==> config.mk <==
export PLATFORM = asap7
export DESIGN_NAME = semaforo_scheduler
export DESIGN_NICKNAME = d
export VERILOG_FILES = /design/src/rtl/semaforo_pkg.sv /design/src/rtl/semaforo_scheduler_phase_timer.sv /design/src/rtl/semaforo_scheduler.sv
export SDC_FILE = /design/constraint.sdc
export NUM_CORES = 1
export LEC_CHECK = 0
export ABC_AREA = 1
export BUFFER_PORTS_ARGS = -buffer_cell BUFx4_ASAP7_75t_R
export CORE_MARGIN = 1
export CORE_UTILIZATION = 35
export CORNER = BC
export CTS_CLUSTER_SIZE = 20
export DETAILED_ROUTE_END_ITERATION = 10
export PLACE_DENSITY_LB_ADDON = 0.15
export SLEW_MARGIN = 20
export SYNTH_ARGS = -nofsm -noshare
export SYNTH_HDL_FRONTEND = slang
export SYNTH_HIERARCHICAL = 1
export SYNTH_MINIMUM_KEEP_SIZE = 0
export SYNTH_SLANG_ARGS = --single-unit
==> constraint.sdc <==
# times in ps, capacitances in fF
create_clock -name clk -period 380 [get_ports clk]
set_input_delay 19 -clock clk [delete_from_list [all_inputs] [get_ports clk]]
set_output_delay 19 -clock clk [all_outputs]
set_load 0.5 [all_outputs]
==> src/rtl/semaforo_pkg.sv <==
// Shared types and lamp encodings for the two-street intersection phase scheduler.
package semaforo_pkg;

   typedef enum logic [2:0] {
      ALL_RED   = 3'd0,
      S1_GREEN  = 3'd1,
      S1_YELLOW = 3'd2,
      S2_GREEN  = 3'd3,
      S2_YELLOW = 3'd4,
      PED_GREEN = 3'd5
   } phase_t;

   localparam logic [2:0] LAMP_RED = 3'b100;
   localparam logic [2:0] LAMP_YEL = 3'b010;
   localparam logic [2:0] LAMP_GRN = 3'b001;
   localparam logic [1:0] PED_RED  = 2'b10;
   localparam logic [1:0] PED_GRN  = 2'b01;

endpackage

==> src/rtl/semaforo_scheduler_phase_timer.sv <==
// Generic down-counter: load wins over hold, hold freezes, otherwise counts down to zero and stops.
module phase_timer #(
   parameter int            CW   = 4,
   parameter logic [CW-1:0] INIT = '0
) (
   input  logic          clk,
   input  logic          reset,
   input  logic          load,
   input  logic [CW-1:0] load_val,
   input  logic          hold,
   output logic          done
);

   logic [CW-1:0] count;

   always_ff @(posedge clk or posedge reset) begin
      if (reset)
         count <= INIT;
      else if (load)
         count <= load_val;
      else if (!hold && count != '0)
         count <= count - CW'(1);
   end

   assign done = (count == '0);

endmodule

==> src/rtl/semaforo_scheduler.sv <==
// Intersection phase sequencer: street 1/2 and pedestrian phases separated by all-red clearance,
// with latched pedestrian requests and street-1 emergency preemption. Lamps are Moore-decoded.
module semaforo_scheduler
   import semaforo_pkg::*;
#(
   parameter int GREEN1_CYC = 4,
   parameter int GREEN2_CYC = 4,
   parameter int YELLOW_CYC = 2,
   parameter int PED_CYC    = 5,
   parameter int ALLRED_CYC = 1,
   parameter int CW         = 4
) (
   input  logic       clk,
   input  logic       reset,
   input  logic       ped_btn_1,
   input  logic       ped_btn_2,
   input  logic       emerg_req,
   output logic [2:0] light_1,
   output logic [2:0] light_2,
   output logic [1:0] ped_light,
   output logic       ped_wait,
   output logic [2:0] phase
);

   localparam int MAX_G   = (GREEN1_CYC > GREEN2_CYC) ? GREEN1_CYC : GREEN2_CYC;
   localparam int MAX_YP  = (YELLOW_CYC > PED_CYC) ? YELLOW_CYC : PED_CYC;
   localparam int MAX_GYP = (MAX_G > MAX_YP) ? MAX_G : MAX_YP;
   localparam int MAX_DUR = (MAX_GYP > ALLRED_CYC) ? MAX_GYP : ALLRED_CYC;

   if ((MAX_DUR - 1) >= (1 << CW)) begin : g_cw_check
      $error("CW is too narrow to hold the longest phase duration minus one");
   end

   phase_t        state, nxt;
   logic          ped_pending;
   logic          last_s1;      // 1: street 1 was the last street served
   logic          load, hold, done;
   logic [CW-1:0] load_val;

   phase_timer #(
      .CW   (CW),
      .INIT (CW'(ALLRED_CYC - 1))
   ) u_timer (
      .clk      (clk),
      .reset    (reset),
      .load     (load),
      .load_val (load_val),
      .hold     (hold),
      .done     (done)
   );

   always_comb begin
      nxt  = state;
      hold = 1'b0;
      unique case (state)
         ALL_RED: begin
            if (done) begin
               if (emerg_req)        nxt = S1_GREEN;
               else if (ped_pending) nxt = PED_GREEN;
               else if (last_s1)     nxt = S2_GREEN;
               else                  nxt = S1_GREEN;
            end
         end
         // Emergency freezes street-1 green; the unexpired remainder runs after release.
         S1_GREEN: begin
            if (emerg_req)  hold = 1'b1;
            else if (done)  nxt  = S1_YELLOW;
         end
         S1_YELLOW: if (done) nxt = ALL_RED;
         S2_GREEN:  if (done || emerg_req) nxt = S2_YELLOW;
         S2_YELLOW: if (done) nxt = ALL_RED;
         PED_GREEN: if (done) nxt = ALL_RED;
         default:   nxt = ALL_RED;
      endcase
   end

   assign load = (nxt != state);

   always_comb begin
      unique case (nxt)
         S1_GREEN:             load_val = CW'(GREEN1_CYC - 1);
         S2_GREEN:             load_val = CW'(GREEN2_CYC - 1);
         S1_YELLOW, S2_YELLOW: load_val = CW'(YELLOW_CYC - 1);
         PED_GREEN:            load_val = CW'(PED_CYC - 1);
         default:              load_val = CW'(ALLRED_CYC - 1);
      endcase
   end

   always_ff @(posedge clk or posedge reset) begin
      if (reset) begin
         state       <= ALL_RED;
         ped_pending <= 1'b0;
         last_s1     <= 1'b0;
      end else begin
         state <= nxt;
         if (state != PED_GREEN && nxt == PED_GREEN)
            ped_pending <= 1'b0;
         else if ((ped_btn_1 || ped_btn_2) && state != PED_GREEN)
            ped_pending <= 1'b1;
         if (state != S1_GREEN && nxt == S1_GREEN)
            last_s1 <= 1'b1;
         else if (state != S2_GREEN && nxt == S2_GREEN)
            last_s1 <= 1'b0;
      end
   end

   always_comb begin
      light_1   = LAMP_RED;
      light_2   = LAMP_RED;
      ped_light = PED_RED;
      unique case (state)
         S1_GREEN:  light_1   = LAMP_GRN;
         S1_YELLOW: light_1   = LAMP_YEL;
         S2_GREEN:  light_2   = LAMP_GRN;
         S2_YELLOW: light_2   = LAMP_YEL;
         PED_GREEN: ped_light = PED_GRN;
         default: ;
      endcase
   end

   assign ped_wait = ped_pending;
   assign phase    = state;

endmodule
==> asap7_excerpts/config.mk <==
# From asap7/config.mk (excerpt)
# The design's config.mk overrides what is set with ?=.
export DONT_USE_CELLS          = *x1p*_ASAP7* *xp*_ASAP7*
export DONT_USE_CELLS          += SDF* ICG*
export IO_PLACER_H             ?= M4
export IO_PLACER_V             ?= M5
export MIN_ROUTING_LAYER       ?= M2
export MIN_CLK_ROUTING_LAYER   ?= M4
export MAX_ROUTING_LAYER       ?= M7
==> asap7_excerpts/tech.lef <==
# From asap7/lef/asap7_tech_1x_201209.lef (excerpt)
LAYER M1
  TYPE ROUTING ;
  DIRECTION VERTICAL ;
  PITCH 0.036 ;
  WIDTH 0.018 ;
END M1
LAYER M2
  TYPE ROUTING ;
  DIRECTION HORIZONTAL ;
  WIDTH 0.018 ;
  PITCH 0.045 0.036 ;
END M2
LAYER M3
  TYPE ROUTING ;
  DIRECTION VERTICAL ;
  PITCH 0.036 ;
  WIDTH 0.018 ;
END M3
LAYER M4
  TYPE ROUTING ;
  DIRECTION HORIZONTAL ;
  PITCH 0.048 ;
  WIDTH 0.024 ;
END M4
LAYER M5
  TYPE ROUTING ;
  DIRECTION VERTICAL ;
  PITCH 0.048 ;
  WIDTH 0.024 ;
END M5
LAYER M6
  TYPE ROUTING ;
  DIRECTION HORIZONTAL ;
  PITCH 0.064 ;
  WIDTH 0.032 ;
END M6
LAYER M7
  TYPE ROUTING ;
  DIRECTION VERTICAL ;
  PITCH 0.064 ;
  WIDTH 0.032 ;
  TYPE ROUTING ;
  DIRECTION VERTICAL ;
END M7
# From asap7/lef/asap7sc7p5t_28_R_1x_220121a.lef (excerpt)
SITE asap7sc7p5t
  CLASS CORE ;
  SIZE 0.054 BY 0.270 ;
END asap7sc7p5t
==> asap7_excerpts/setRC.tcl <==
# From asap7/setRC.tcl (excerpt)
# Resistance in kohm and capacitance in fF, per um of wire. Final timing uses extracted values instead.
set_layer_rc -layer M2 -resistance 4.62311E-02 -capacitance 1.84542E-01
set_layer_rc -layer M3 -resistance 3.63251E-02 -capacitance 1.53955E-01
set_layer_rc -layer M4 -resistance 2.03083E-02 -capacitance 1.89434E-01
set_layer_rc -layer M5 -resistance 1.93005E-02 -capacitance 1.71593E-01
set_layer_rc -layer M6 -resistance 1.18619E-02 -capacitance 1.76146E-01
set_layer_rc -layer M7 -resistance 1.25311E-02 -capacitance 1.47030E-01
set_wire_rc -signal -resistance 3.23151E-02 -capacitance 1.73323E-01
set_wire_rc -clock -resistance 5.13971E-02 -capacitance 1.44549E-01
==> asap7_excerpts/cells.lib <==
/* Parts of the Liberty data used for synthesis and timing (excerpt, values as in the source).
   Cells: for some kinds of gate, the type with the most instances after synthesis of run 1. Some
   cells of the worst setup path after layout of run 1 are included. Delay tables are given for some
   arcs of that path, cut to the rows and columns near its slews and loads. Of an arc's conditions,
   only those that set its delay on the path are kept. All files have the units and conditions of
   the first. Other cells, attributes and tables are omitted. */
/* asap7/lib/NLDM/asap7sc7p5t_AO_RVT_FF_nldm_211120.lib.gz */
library (asap7sc7p5t_AO_RVT_FF_nldm_211120) {
  delay_model : table_lookup;
  capacitive_load_unit (1,ff);
  leakage_power_unit : "1pW";
  time_unit : "1ps";
  voltage_unit : "1V";
  input_threshold_pct_fall : 50;
  input_threshold_pct_rise : 50;
  nom_temperature : 0;
  nom_voltage : 0.77;
  output_threshold_pct_fall : 50;
  output_threshold_pct_rise : 50;
  slew_lower_threshold_pct_fall : 10;
  slew_lower_threshold_pct_rise : 10;
  slew_upper_threshold_pct_fall : 90;
  slew_upper_threshold_pct_rise : 90;
  operating_conditions (PVT_0P77V_0C) {
    process : 1;
    temperature : 0;
    voltage : 0.77;
  }
  lu_table_template (delay_template_7x7_x1) {
    variable_1 : input_net_transition;
    variable_2 : total_output_net_capacitance;
  }
  cell (AO21x1_ASAP7_75t_R) {
    area : 0.08748;
    pin (Y) {
      direction : output;
      function : "(A1 * A2) + (B)";
      max_capacitance : 46.08;
      timing () {
        related_pin : "A1";
        timing_sense : positive_unate;
        timing_type : combinational;
        cell_rise (delay_template_7x7_x1) {
          index_1 ("10, 20, 40, 80");
          index_2 ("0.72, 1.44, 2.88");
          values ( \
            "13.1817, 15.4555, 19.5162", \
            "14.6324, 16.9478, 21.0517", \
            "16.6418, 18.9863, 23.1403", \
            "19.4189, 21.8306, 26.0481" \
          );
        }
      }
    }
    pin (A1) {
      direction : input;
      capacitance : 0.620008;
      rise_capacitance : 0.620008;
      fall_capacitance : 0.611597;
    }
    pin (A2) {
      direction : input;
      capacitance : 0.634173;
      rise_capacitance : 0.634173;
      fall_capacitance : 0.634001;
    }
    pin (B) {
      direction : input;
      capacitance : 0.634463;
      rise_capacitance : 0.626818;
      fall_capacitance : 0.634463;
    }
  }
}
/* asap7/lib/NLDM/asap7sc7p5t_INVBUF_RVT_FF_nldm_220122.lib.gz */
library (asap7sc7p5t_INVBUF_RVT_FF_nldm_211120) {
  lu_table_template (delay_template_7x7_x1) {
    variable_1 : input_net_transition;
    variable_2 : total_output_net_capacitance;
  }
  cell (INVx1_ASAP7_75t_R) {
    area : 0.04374;
    leakage_power () {
      value : 32.6162;
    }
    pin (Y) {
      direction : output;
      function : "!A";
      max_capacitance : 46.08;
      timing () {
        related_pin : "A";
        timing_sense : negative_unate;
        timing_type : combinational;
        cell_fall (delay_template_7x7_x1) {
          index_1 ("5, 10, 20, 40");
          index_2 ("1.44, 2.88, 5.76, 11.52");
          values ( \
            "6.37879, 9.72935, 16.3992, 29.7051", \
            "7.93671, 11.3697, 17.9746, 31.2557", \
            "10.1602, 14.3589, 21.2492, 34.4354", \
            "13.0167, 18.6943, 27.2499, 40.9069" \
          );
        }
      }
    }
    pin (A) {
      direction : input;
      capacitance : 0.683716;
      rise_capacitance : 0.683678;
      fall_capacitance : 0.683716;
    }
  }
}
/* asap7/lib/NLDM/asap7sc7p5t_OA_RVT_FF_nldm_211120.lib.gz */
library (asap7sc7p5t_OA_RVT_FF_nldm_211120) {
  lu_table_template (delay_template_7x7_x1) {
    variable_1 : input_net_transition;
    variable_2 : total_output_net_capacitance;
  }
  cell (OAI21x1_ASAP7_75t_R) {
    area : 0.11664;
    leakage_power () {
      value : 91.5746;
    }
    pin (Y) {
      direction : output;
      function : "(!A1 * !A2) + (!B)";
      max_capacitance : 46.08;
      timing () {
        related_pin : "B";
        timing_sense : negative_unate;
        timing_type : combinational;
        when : "(!A1 * A2)";
        cell_fall (delay_template_7x7_x1) {
          index_1 ("5, 10");
          index_2 ("0.72, 1.44");
          values ( \
            "6.41503, 7.94793", \
            "7.78411, 9.36725" \
          );
        }
      }
    }
    pin (A1) {
      direction : input;
      capacitance : 1.23921;
      rise_capacitance : 1.23921;
      fall_capacitance : 1.22492;
    }
    pin (A2) {
      direction : input;
      capacitance : 1.07892;
      rise_capacitance : 1.07761;
      fall_capacitance : 1.07892;
    }
    pin (B) {
      direction : input;
      capacitance : 1.37889;
      rise_capacitance : 1.37827;
      fall_capacitance : 1.37889;
    }
  }
}
/* asap7/lib/NLDM/asap7sc7p5t_SIMPLE_RVT_FF_nldm_211120.lib.gz */
library (asap7sc7p5t_SIMPLE_RVT_FF_nldm_250407) {
  lu_table_template (delay_template_7x7) {
    variable_1 : input_net_transition;
    variable_2 : total_output_net_capacitance;
  }
  cell (NAND2x1_ASAP7_75t_R) {
    area : 0.08748;
    cell_leakage_power : 73.0228;
    leakage_power () {
      value : 73.0228;
    }
    pin (Y) {
      direction : output;
      function : "(!A) + (!B)";
      max_capacitance : 46.08;
      timing () {
        related_pin : "B";
        timing_sense : negative_unate;
        timing_type : combinational;
        cell_rise (delay_template_7x7) {
          index_1 ("5, 10, 20");
          index_2 ("1.44, 2.88, 5.76");
          values ( \
            "8.31209, 12.2772, 19.9626", \
            "9.91639, 13.8902, 21.6295", \
            "12.84, 17.2648, 25.0184" \
          );
        }
      }
    }
    pin (A) {
      direction : input;
      capacitance : 1.07898;
      rise_capacitance : 1.07898;
      fall_capacitance : 1.04531;
    }
    pin (B) {
      direction : input;
      capacitance : 1.08055;
      rise_capacitance : 1.07894;
      fall_capacitance : 1.08055;
    }
  }
  cell (NOR2x1_ASAP7_75t_R) {
    area : 0.08748;
    cell_leakage_power : 45.8729;
    leakage_power () {
      value : 45.8729;
    }
    pin (Y) {
      direction : output;
      function : "(!A * !B)";
      max_capacitance : 46.08;
    }
    pin (A) {
      direction : input;
      capacitance : 1.08944;
      rise_capacitance : 1.05275;
      fall_capacitance : 1.08944;
    }
    pin (B) {
      direction : input;
      capacitance : 1.10419;
      rise_capacitance : 1.10419;
      fall_capacitance : 1.10223;
    }
  }
  cell (NOR2x2_ASAP7_75t_R) {
    area : 0.1458;
    pin (Y) {
      direction : output;
      function : "(!A * !B)";
      max_capacitance : 92.16;
      timing () {
        related_pin : "A";
        timing_sense : negative_unate;
        timing_type : combinational;
        cell_rise (delay_template_7x7) {
          index_1 ("10, 20");
          index_2 ("1.44, 2.88, 5.76, 11.52");
          values ( \
            "8.0315, 10.0268, 13.8147, 21.2859", \
            "9.58337, 11.9701, 16.1739, 23.7155" \
          );
        }
      }
    }
    pin (A) {
      direction : input;
      capacitance : 2.10831;
      rise_capacitance : 2.03878;
      fall_capacitance : 2.10831;
    }
    pin (B) {
      direction : input;
      capacitance : 2.22658;
      rise_capacitance : 2.22658;
      fall_capacitance : 2.22236;
    }
  }
  cell (OR2x2_ASAP7_75t_R) {
    area : 0.08748;
    pin (Y) {
      direction : output;
      function : "(A) + (B)";
      max_capacitance : 92.16;
      timing () {
        related_pin : "B";
        timing_sense : positive_unate;
        timing_type : combinational;
        cell_rise (delay_template_7x7) {
          index_1 ("10, 20, 40");
          index_2 ("1.44, 2.88, 5.76");
          values ( \
            "15.043, 17.3886, 21.5341", \
            "17.8193, 20.1622, 24.3099", \
            "21.6832, 24.0893, 28.3038" \
          );
        }
      }
    }
    pin (A) {
      direction : input;
      capacitance : 0.574119;
      rise_capacitance : 0.561511;
      fall_capacitance : 0.574119;
    }
    pin (B) {
      direction : input;
      capacitance : 0.572042;
      rise_capacitance : 0.572042;
      fall_capacitance : 0.571471;
    }
  }
}
/* asap7/lib/NLDM/asap7sc7p5t_SEQ_RVT_FF_nldm_220123.lib */
library (asap7sc7p5t_SEQ_RVT_FF_nldm_220123) {
  lu_table_template (delay_template_7x7) {
    variable_1 : input_net_transition;
    variable_2 : total_output_net_capacitance;
  }
  cell (DFFASRHQNx1_ASAP7_75t_R) {
    area : 0.37908;
    leakage_power () {
      value : 190.671;
    }
    pin (QN) {
      direction : output;
      function : "IQN";
      max_capacitance : 46.08;
      timing () {
        related_pin : "CLK";
        timing_sense : non_unate;
        timing_type : rising_edge;
        cell_fall (delay_template_7x7) {
          index_1 ("10, 20, 40");
          index_2 ("2.88, 5.76, 11.52");
          values ( \
            "48.2945, 57.9249, 73.4601", \
            "51.0991, 60.73, 76.2625", \
            "55.2367, 64.8754, 80.4174" \
          );
        }
      }
    }
    pin (CLK) {
      direction : input;
      capacitance : 0.503152;
      rise_capacitance : 0.503152;
      fall_capacitance : 0.502958;
    }
    pin (D) {
      direction : input;
      capacitance : 0.623429;
      rise_capacitance : 0.623429;
      fall_capacitance : 0.620511;
    }
    pin (RESETN) {
      direction : input;
      capacitance : 0.802909;
      rise_capacitance : 0.802909;
      fall_capacitance : 0.800303;
    }
    pin (SETN) {
      direction : input;
      capacitance : 1.16446;
      rise_capacitance : 1.16211;
      fall_capacitance : 1.16446;
    }
    ff (IQN,IQNN) {
      clear : "!SETN";
      clocked_on : "CLK";
      next_state : "!D";
      preset : "!RESETN";
    }
  }
}
== Use of the excerpt's cells after synthesis of run 1 ==
{| class="wikitable"
|+ Instances and area
! library cell !! count !! total area (sq um)
|-
| NAND2x1 || 20 || 1.750
|-
| NOR2x1 || 17 || 1.487
|-
| INVx1 || 14 || 0.612
|-
| OAI21x1 || 11 || 1.283
|-
| DFFASRHQNx1 || 9 || 3.412
|-
| NOR2x2 || 3 || 0.437
|-
| AO21x1 || 2 || 0.175
|-
| OR2x2 || 2 || 0.175
|-
| other types (20) || 47 || 5.293
|-
| total || 125 || 14.624
|}

== Cell delays on the worst setup path of the routed design of run 1 ==
Extracted parasitics: loads include the wires, and delays are computed at the effective capacitance, not at the whole load.

* Path type: register to register
* Clock arrival at the launching flip-flop: 28.7 ps

{| class="wikitable"
|+ Arc by arc
! library cell !! pins !! edges !! input wire delay (ps) !! slew at the input (ps) !! fanout !! output load (fF) !! arc delay (ps)
|-
| DFFASRHQNx1 || CLK -> QN || rise -> fall || 0.0 || 13.8 || 4 || 4.87 || 55.8
|-
| NAND2x2 || A -> Y || fall -> rise || 0.4 || 38.6 || 4 || 3.70 || 20.6
|-
| OR2x4 || A -> Y || rise -> rise || 0.3 || 23.0 || 1 || 0.71 || 22.8
|-
| INVx1 || A -> Y || rise -> fall || 0.1 || 7.0 || 5 || 6.48 || 18.4
|-
| NAND2x1 || A -> Y || fall -> rise || 0.7 || 35.3 || 3 || 3.49 || 25.1
|-
| NOR2x1 || B -> Y || rise -> fall || 0.4 || 31.2 || 1 || 1.12 || 11.8
|-
| NAND2x1 || B -> Y || fall -> rise || 0.1 || 14.4 || 3 || 2.84 || 15.1
|-
| INVx1 || A -> Y || rise -> fall || 0.4 || 23.1 || 1 || 2.15 || 12.7
|-
| NOR2x2 || A -> Y || fall -> rise || 0.1 || 16.3 || 4 || 5.59 || 14.8
|-
| AO21x1 || A1 -> Y || rise -> rise || 0.3 || 22.2 || 1 || 1.10 || 16.1
|-
| NAND2x1 || A -> Y || rise -> fall || 0.0 || 11.2 || 5 || 5.77 || 16.9
|-
| INVx2 || A -> Y || fall -> rise || 0.7 || 30.3 || 8 || 10.00 || 24.5
|-
| OR2x2 || B -> Y || rise -> rise || 0.6 || 36.7 || 1 || 1.47 || 21.1
|-
| OAI21x1 || B -> Y || rise -> fall || 0.1 || 8.7 || 1 || 1.15 || 8.3
|-
| OAI21x1 || A2 -> Y || fall -> rise || 0.1 || 11.0 || 1 || 0.70 || 8.9
|}

* Arrival: 325.8 ps
* Data required time: 396.9 ps
* Slack: 71.1 ps

==> impl_metrics.json, run 1 <==
{
  "m2Wirelength_um": 111,
  "synth_cell_types": 28,
  "max_freq_mhz": 3240,
  "period_share": 0.813,
  "r2r_slack_ps": 71,
  "clk_pin_slew_worst_paths_ps": 14,
  "ys_warn_count": 33,
  "grt_max_degree": 12,
  "htreeDepth": 1,
  "portBuffers": 16,
  "dp_cells": 192,
  "cp-start-kind": "flip-flop",
  "numCtsBuffers": 3,
  "clock_path_buffers": 2,
  "endpoint_kind": "flip-flop",
  "die_w_um": 8.46,
  "hp-class": "in2async",
  "cp_slowest_cell": "DFFASRHQNx1",
  "cp_cell_sequence": "NAND2x2 > OR2x4 > INVx1 > NAND2x1 > NOR2x1 > NAND2x1 > INVx1 > NOR2x2 > AO21x1 > NAND2x1 > INVx2 > OR2x2 > OAI21x1 > OAI21x1",
  "drt_iter0_drc": 2,
  "max_stage_delay_ps": 56,
  "synthArstFlopShare": 1.00,
  "vias": 1017,
  "wl_per_cell_um": 1.32,
  "final_cell_area_um2": 18.0,
  "synth.top_cells.by_count": "NAND2x1, NOR2x1, INVx1, OAI21x1, DFFASRHQNx1",
  "wl_um": 260,
  "core-area_um2": 39.9,
  "synth.largest_area_cell": "DFFASRHQNx1",
  "area_delta_synth_final_pct": 23.1,
  "reg2reg_from": "u_timer/count[0]",
  "ys.flop_type": "DFFASRHQNx1",
  "power_density_nw_per_um2": 26400,
  "dpl.hpwl_um": 221,
  "finalHoldViolCount": 0,
  "slew_viol_final": 0,
  "cts_root_buf": "BUFx2",
  "grtUsageTotal": 0.0514,
  "syn_avg_cell_area_um2": 0.117,
  "placed_area_um2": 17.6,
  "crit_top_cell": "NAND2x1",
  "p_leak_nw": 10.6,
  "synth.top_cell.area_share": 0.233,
  "synth_area_leaders": "DFFASRHQNx1, NAND2x1, NOR2x1",
  "critPathArrivalTime_ps": 326,
  "setup_viol": 0,
  "syn_area_um2": 14.6,
  "cp_num_buf_inv": 3,
  "ctsResizeCount": 0,
  "wl_m4_um": 24,
  "drc": 0,
  "worstMarginPinSlew_ps": 84.2,
  "die-area_um2": 71.6,
  "synth_most_common_cell": "NAND2x1",
  "rr_worst_depth": 14,
  "viasPerCell": 5.16,
  "cts.sinks": 9,
  "diodes": 0,
  "finalPower_mw": 0.475,
  "startpoint": "u_timer/count[0]",
  "status": "completed",
  "wl_m3_um": 114,
  "clk_latency_ps": 29,
  "cts_tree": "done",
  "dieHeight_um": 8.46,
  "ios": 17,
  "min_period_ps": 309,
  "nets": 157,
  "slew_headroom": 0.737,
  "cp.required_ps": 397,
  "synth-seq-cells": 9,
  "globalRouteOverflowTotal": 0,
  "start_util": 0.366,
  "ys_seq_area_frac": 0.233,
  "first_global_vias": 956,
  "firstDrtPassIters": 2,
  "antenna_left": 0,
  "stdcell_count": 197,
  "postSynthCellCount": 125,
  "crit_cells": 14,
  "tns_ps": 0,
  "crit_path_max_fanout": 8,
  "grt_pass1_wl_um": 448,
  "gp_congestion": 0.458,
  "path_class": "reg2reg",
  "drv_cap": 0,
  "row_count": 23,
  "whs_ps": 8.31,
  "path_delay_family": "simple AND/OR/NAND/NOR gates",
  "rr_endpoint": "u_timer/count[2]",
  "rsz0062_at_grt": "no",
  "ir_worst_vdd_mv": 5.41,
  "layout-drive-gt1-share": 0.338,
  "skew_ps": 1.92
}
-- worst reg2reg max path: cells and delay by family, from the launching register on --
| kind | cells | stage delay, ps |
|---|---|---|
| and+or+nand+nor | 8 | 151 |
| DFF | 1 | 56 |
| buffers and inverters | 3 | 57 |
| AOI/OAI and AO/OA | 3 | 34 |
-- cell type report --
class | instances | area, um^2
fill | 229 | 21.9
timing repair buffer | 18 | 1.79
tie | 10 | 0.437
inverter | 23 | 1.30
tap | 46 | 1.34
multi-input combinational | 87 | 9.43
sequential | 9 | 3.41
clock buffer | 4 | 0.292
-- report_power, final --
part	total, mW	internal, mW	leakage [nW]	switching (mW)
clock	0.0267	0.0139	0.174	0.0128
combinational	0.365	0.149	9.36	0.216
sequential	0.0835	0.0574	1.05	0.0261
total	0.475	0.220	10.6	0.255
-- layer usage --
layer | global-route usage | share of wire
M5 | 0.0214 | 0.038
M3 | 0.0875 | 0.44
M7 | 0 | 0
M2 | 0.127 | 0.43
M6 | 0 | 0
M4 | 0.0180 | 0.092
-- sequential cells by signal, indices dropped and copies added, names as in the netlist --
register       flops
phase              3
u_timer/count      4
ped_wait           1
last_s1            1
-- worst max-delay path by stage --
| stage | slack [ps] | to |
|---|---|---|
| 2_1_floorplan | 93 | u_timer/count[2] |
| 3_3_place_gp | 76 | u_timer/count[2] |
| 3_5_place_dp | 72 | u_timer/count[2] |
| 4_1_cts | 71 | u_timer/count[2] |
| 5_1_grt | 59 | u_timer/count[2] |
| 6_report | 71 | u_timer/count[2] |
-- cell families after synthesis --
group                  Yosys count  synth area share
AO/OA/AOI/OAI                   24             0.194
buffers and inverters           26             0.113
flip-flops                       9             0.233
other                            3           0.00897
AND/OR/NAND/NOR                 63             0.451
-- timing repair --
item	in CTS	in global routing
hold buffers	1	0
endpoints found under the hold margin	9	0
setup buffers	0	0
-- layout by cell type, fill, tap and decap left out --
cell         netlist  layout
OA21x2             3       3
AO31x2             1       1
AOI21x1            6       6
OAI22x1            1       1
NOR2x2             3       3
NAND2x2            6       6
AND2x2             2       2
AO21x1             2       2
INVx8              1       1
NAND3x1            6       6
INVx1             14      14
TIEHIx1            2       9
AND3x1             4       4
INVx6              1       1
OAI21x1           11      11
TIELOx1            1       1
BUFx4              0      16
AND4x2             1       1
BUFx3              1       1
OR2x4              1       1
NOR2x1            17      17
BUFx2              0       5
INVx3              1       1
AND2x4             1       1
NAND2x1           20      20
OR2x2              2       2
DFFASRHQNx1        9       9
INVx2              6       6
-- metrics by stage --
stage / setup WS, ps / util
floorplan: 92.8 / -
global placement: 75.9 / 0.442
detailed placement: 71.9 / 0.442
CTS: 70.6 / 0.451
global route: 58.8 / 0.451
finish: 71.1 / 0.451
(Power assumes the default switching activity.)
==> run 2: changes to the inputs <==
--- a/config.mk
+++ b/config.mk
@@ -5,7 +5,7 @@
 export SDC_FILE = /design/constraint.sdc
 export NUM_CORES = 1
 export LEC_CHECK = 0
-export ABC_AREA = 1
+export ABC_AREA = 0
 export BUFFER_PORTS_ARGS = -buffer_cell BUFx4_ASAP7_75t_R
 export CORE_MARGIN = 1
 export CORE_UTILIZATION = 35
==> constraint.sdc (replaced) <==
# times in ps, capacitances in fF
create_clock -name clk -period 310 [get_ports clk]
set_input_delay 15.5 -clock clk [delete_from_list [all_inputs] [get_ports clk]]
set_output_delay 15.5 -clock clk [all_outputs]
set_load 0.5 [all_outputs]
==> impl_metrics.json, run 2 <==
{
  "ys_warn_count": 33,
  "max_stage_delay_ps": 59,
  "cp_num_buf_inv": 0,
  "firstDrtPassIters": 3,
  "viasPerCell": 5.38,
  "cts.sinks": 9,
  "first_global_vias": 754,
  "p_leak_nw": 7.90,
  "hp-class": "in2async",
  "slew_headroom": 0.734,
  "grtUsageTotal": 0.0461,
  "postSynthCellCount": 92,
  "synth.top_cell.area_share": 0.284,
  "synthArstFlopShare": 1.00,
  "cp_slowest_cell": "DFFASRHQNx1",
  "clk_latency_ps": 28,
  "critPathArrivalTime_ps": 256,
  "wl_um": 205,
  "nets": 116,
  "dieHeight_um": 7.86,
  "synth_cell_types": 39,
  "ys.flop_type": "DFFASRHQNx1",
  "final_common_cell": "BUFx4",
  "cp_cell_sequence": "AND4x2 > AND4x2 > AO221x1 > OR2x6 > XNOR2x1 > AOI22x1 > NAND2x2",
  "portBuffers": 16,
  "tns_ps": 0,
  "min_period_ps": 240,
  "syn_avg_cell_area_um2": 0.131,
  "finalHoldViolCount": 0,
  "synth_most_common_cell": "INVx1",
  "synth-seq-cells": 9,
  "period_share": 0.774,
  "cp.required_ps": 326,
  "row_count": 21,
  "endpoint_kind": "flip-flop",
  "slew_viol_final": 0,
  "ios": 17,
  "m2Wirelength_um": 77,
  "path_delay_family": "simple AND/OR/NAND/NOR gates",
  "core-area_um2": 33.1,
  "ir_worst_vdd_mv": 13.8,
  "path_class": "reg2reg",
  "reg2reg_from": "u_timer/count[0]",
  "dp_cells": 147,
  "top_register": "u_timer/count",
  "worstMarginPinSlew_ps": 85.2,
  "globalRouteOverflowTotal": 0,
  "rsz0062_at_grt": "no",
  "rr_endpoint": "u_timer/count[0]",
  "status": "completed",
  "synth.top_cells.by_count": "INVx1, DFFASRHQNx1, NOR2x1, BUFx6f, AND3x1",
  "final_cell_mix": "BUFx4, INVx1, NOR2x1, DFFASRHQNx1, TIEHIx1",
  "power_density_nw_per_um2": 34800,
  "wl_m3_um": 100,
  "ys_seq_area_frac": 0.284,
  "syn_area_um2": 12.0,
  "drc": 0,
  "gp_congestion": 0.494,
  "largest_reg_flops": 4,
  "numCtsBuffers": 3,
  "cp-start-kind": "flip-flop",
  "synth.largest_area_cell": "DFFASRHQNx1",
  "dpl.hpwl_um": 166,
  "r2r_slack_ps": 70,
  "clk_pin_slew_worst_paths_ps": 12,
  "crit_top_cell": "AND4x2",
  "drt_iter0_drc": 11,
  "antenna_left": 0,
  "die_w_um": 7.86,
  "area_delta_synth_final_pct": 17.4,
  "start_util": 0.363,
  "vias": 818,
  "postCtsSetupBuffers": 0,
  "drv_cap": 0,
  "cts_root_buf": "BUFx2",
  "synth_area_leaders": "DFFASRHQNx1, BUFx6f, NOR2x1",
  "clock_path_buffers": 2,
  "diodes": 0,
  "grt_max_degree": 14,
  "cts_tree": "done",
  "rr_worst_depth": 7,
  "htreeDepth": 1,
  "skew_ps": 1.62,
  "setup_viol": 0,
  "wl_m4_um": 15,
  "stdcell_count": 152,
  "grt_pass1_wl_um": 352,
  "die-area_um2": 61.7,
  "max_freq_mhz": 4170,
  "layout-drive-gt1-share": 0.391,
  "finalPower_mw": 0.491,
  "wl_per_cell_um": 1.35,
  "crit_path_max_fanout": 9
}
run 2: cell count changes after synthesis, sizes merged, moves of 3 or more:
cell / previous run / this run
AND2: 3 / 6
OAI21: 11 / 1
NAND3: 6 / 0
INV: 23 / 14
BUF: 3 / 10
NAND2: 26 / 5
NOR2: 20 / 9
run 2: layer usage:
metal  vias up  share of wire  global-route usage
M1         324              -                   -
M2         446           0.38              0.0973
M3          36           0.49              0.0904
M4          12          0.073              0.0139
M5           0          0.054              0.0252
M6           0              0                   0
M7           -              0                   0
run 2: where the power goes:
group,switching (mW),internal [mW]
Sequential,0.0522,0.0739
Clock,0.0146,0.0170
Combinational,0.147,0.187
Total,0.214,0.278
run 2: final cells by class:
cell class	count	area (um^2)
Fill cell	187	19.0
Multi-Input combinational cell	56	6.20
Sequential cell	9	3.41
Timing Repair Buffer	17	1.71
Tap cell	42	1.22
Inverter	14	0.831
Tie cell	10	0.437
Clock buffer	4	0.292
run 2: what timing repair did:
item                                   CTS  global route
hold buffers                             1             0
setup endpoints to repair                0             0
gates resized for setup                  0             0
endpoints found under the hold margin    9             0
run 2: worst max path at each step:
stage	start	end	slack, ps	depth (start not counted)
2_1_floorplan	u_timer/count[0]	u_timer/count[0]	83	10
3_3_place_gp	u_timer/count[0]	u_timer/count[0]	75	7
3_5_place_dp	u_timer/count[0]	u_timer/count[0]	72	7
4_1_cts	u_timer/count[0]	u_timer/count[0]	71	7
5_1_grt	u_timer/count[0]	u_timer/count[0]	64	7
6_report	u_timer/count[0]	u_timer/count[0]	70	7
run 2: worst min-delay path: stages:
cell and delay (ps):
BUFx2 10, BUFx4 17, INVx1 13
run 2: kinds of logic after synthesis:
logic type                synth area share
xor gates and xnor gates            0.0146
and+or+nand+nor                      0.292
AOI/OAI and AO/OA                    0.209
DFF                                  0.284
buffers and inverters                0.189
other                               0.0109
run 2: per-stage QoR:
stage	instance area [um^2]	setup slack (ps)	hold slack, ps	util
5_1_grt	14.1	64.1	5.84	0.426
4_1_cts	14.1	70.8	4.90	0.426
2_1_floorplan	12.3	82.7	10.8	-
3_5_place_dp	13.7	72.0	30.8	0.415
3_3_place_gp	13.7	75.1	30.8	0.415
6_report	14.1	70.0	5.89	0.426
==> run 3: changes to the inputs <==
==> constraint.sdc (replaced) <==
# times in ps, capacitances in fF
create_clock -name clk -period 245 [get_ports clk]
set_input_delay 12.25 -clock clk [delete_from_list [all_inputs] [get_ports clk]]
set_output_delay 12.25 -clock clk [all_outputs]
set_load 0.5 [all_outputs]
==> impl_metrics.json, run 3 (synthesized netlist as in run 2, its figures left out) <==
{
  "whs_ps": 2.22,
  "setup_viol": 0,
  "grtUsageTotal": 0.0475,
  "row_count": 21,
  "min_period_ps": 218,
  "vias": 849,
  "final_cell_mix": "BUFx4, INVx1, NOR2x1, DFFASRHQNx1, TIEHIx1",
  "cts_root_buf": "BUFx2",
  "ir_worst_vdd_mv": 17.1,
  "highest_layer": "M5",
  "hold_buffers": 1,
  "globalRouteOverflowTotal": 0,
  "start_util": 0.363,
  "wl_m4_um": 17,
  "dieHeight_um": 7.86,
  "diodes": 0,
  "gp_congestion": 0.458,
  "grt_pass1_wl_um": 366,
  "postCtsSetupBuffers": 0,
  "crit_top_cell": "AND4x2",
  "clk_latency_ps": 28,
  "wl_um": 214,
  "htreeDepth": 1,
  "cp.required_ps": 261,
  "die-area_um2": 61.7,
  "layout-drive-gt1-share": 0.422,
  "antenna_left": 0,
  "area_delta_synth_final_pct": 21.7,
  "finalPower_mw": 0.647,
  "firstDrtPassIters": 2,
  "largest_reg_flops": 4,
  "finalHoldViolCount": 0,
  "dpl.hpwl_um": 176,
  "final_common_cell": "BUFx4",
  "status": "completed",
  "numCtsBuffers": 3,
  "fillers": 180,
  "ctsResizeCount": 0,
  "skew_ps": 1.32,
  "die_w_um": 7.86,
  "wl_per_cell_um": 1.35,
  "endpoint_kind": "flip-flop",
  "ios": 17,
  "m2Wirelength_um": 77,
  "wl_m3_um": 110,
  "drt_iter0_drc": 10,
  "clk_pin_slew_worst_paths_ps": 12,
  "slew_viol_final": 0,
  "power_density_nw_per_um2": 44300,
  "tns_ps": 0,
  "cts.sinks": 9,
  "cp_cell_sequence": "AND4x2 > AND4x2 > AO221x1 > OR2x6 > XNOR2x1 > AOI22x1 > NAND2x2",
  "viasPerCell": 5.37,
  "max_freq_mhz": 4580,
  "cp-start-kind": "flip-flop",
  "core-area_um2": 33.1,
  "crit_path_max_fanout": 9,
  "period_share": 0.891,
  "hp-class": "in2async",
  "p_leak_nw": 8.41,
  "cts_tree": "done",
  "portBuffers": 16,
  "cp_slowest_cell": "DFFASRHQNx1",
  "max_stage_delay_ps": 44,
  "path_class": "reg2reg",
  "clock_path_buffers": 2,
  "worstMarginPinSlew_ps": 77.5,
  "grt_max_degree": 10,
  "drv_cap": 0,
  "slew_headroom": 0.758,
  "top_register": "u_timer/count",
  "rsz0062_at_grt": "no",
  "critPathArrivalTime_ps": 234,
  "drc": 0,
  "first_global_vias": 837,
  "nets": 122
}
-- run 3: area by class of cell --
| cell class | instances | area [um^2] | share of cell area |
|---|---|---|---|
| Clock buffer | 4 | 0.292 | 0.0199 |
| Inverter | 14 | 0.831 | 0.0568 |
| Multi-Input combinational cell | 56 | 6.20 | 0.424 |
| Sequential cell | 9 | 3.41 | 0.233 |
| Tap cell | 42 | 1.22 | 0.0837 |
| Tie cell | 10 | 0.437 | 0.0299 |
| Timing Repair Buffer | 23 | 2.23 | 0.153 |
-- run 3: through the flow --
step           cells  utilization  area (um^2)  worst slack (ps)
6_report         158        0.442         14.6              26.8
5_1_grt          158        0.442         14.6              21.6
4_1_cts          158        0.442         14.6              27.4
3_5_place_dp     153        0.431         14.3              28.9
3_3_place_gp     153        0.431         14.3              28.9
2_1_floorplan     99            -         12.3              17.7
-- run 3: worst paths after layout --
check / from / endpoint / slack [ps] / depth (start not counted)
setup / recovery: u_timer/count[0] / u_timer/count[0] / 27 / 7
hold / removal: reset / u_timer/count[2] / 2 / 3
setup reg to reg: u_timer/count[0] / u_timer/count[0] / 27 / 7
hold reg to reg: last_s1 / last_s1 / 50 / 2
max in group asynchronous: reset / phase[0] / 230 / 3
min in group clk: ped_btn_2 / ped_wait / 17 / 3
-- run 3: report_power, final --
| group | leakage [nW] | switching [mW] | internal, mW |
|---|---|---|---|
| combinational | 7.20 | 0.213 | 0.255 |
| sequential | 1.04 | 0.0461 | 0.0934 |
| clock | 0.174 | 0.0185 | 0.0216 |
| total | 8.41 | 0.277 | 0.370 |
-- run 3: worst max-delay path: cells and delay by family, from the launching register on --
family           cells  cell delay (ps)
XOR/XNOR             1               16
AND/OR/NAND/NOR      4              102
flip-flops           1               44
AO/OA/AOI/OAI        2               42
-- run 3: metal layers --
| layer | vias up | track usage |
|---|---|---|
| M7 | - | 0 |
| M6 | 0 | 0 |
| M5 | 0 | 0.0137 |
| M4 | 9 | 0.0194 |
| M3 | 32 | 0.103 |
| M2 | 472 | 0.0954 |
| M1 | 336 | - |
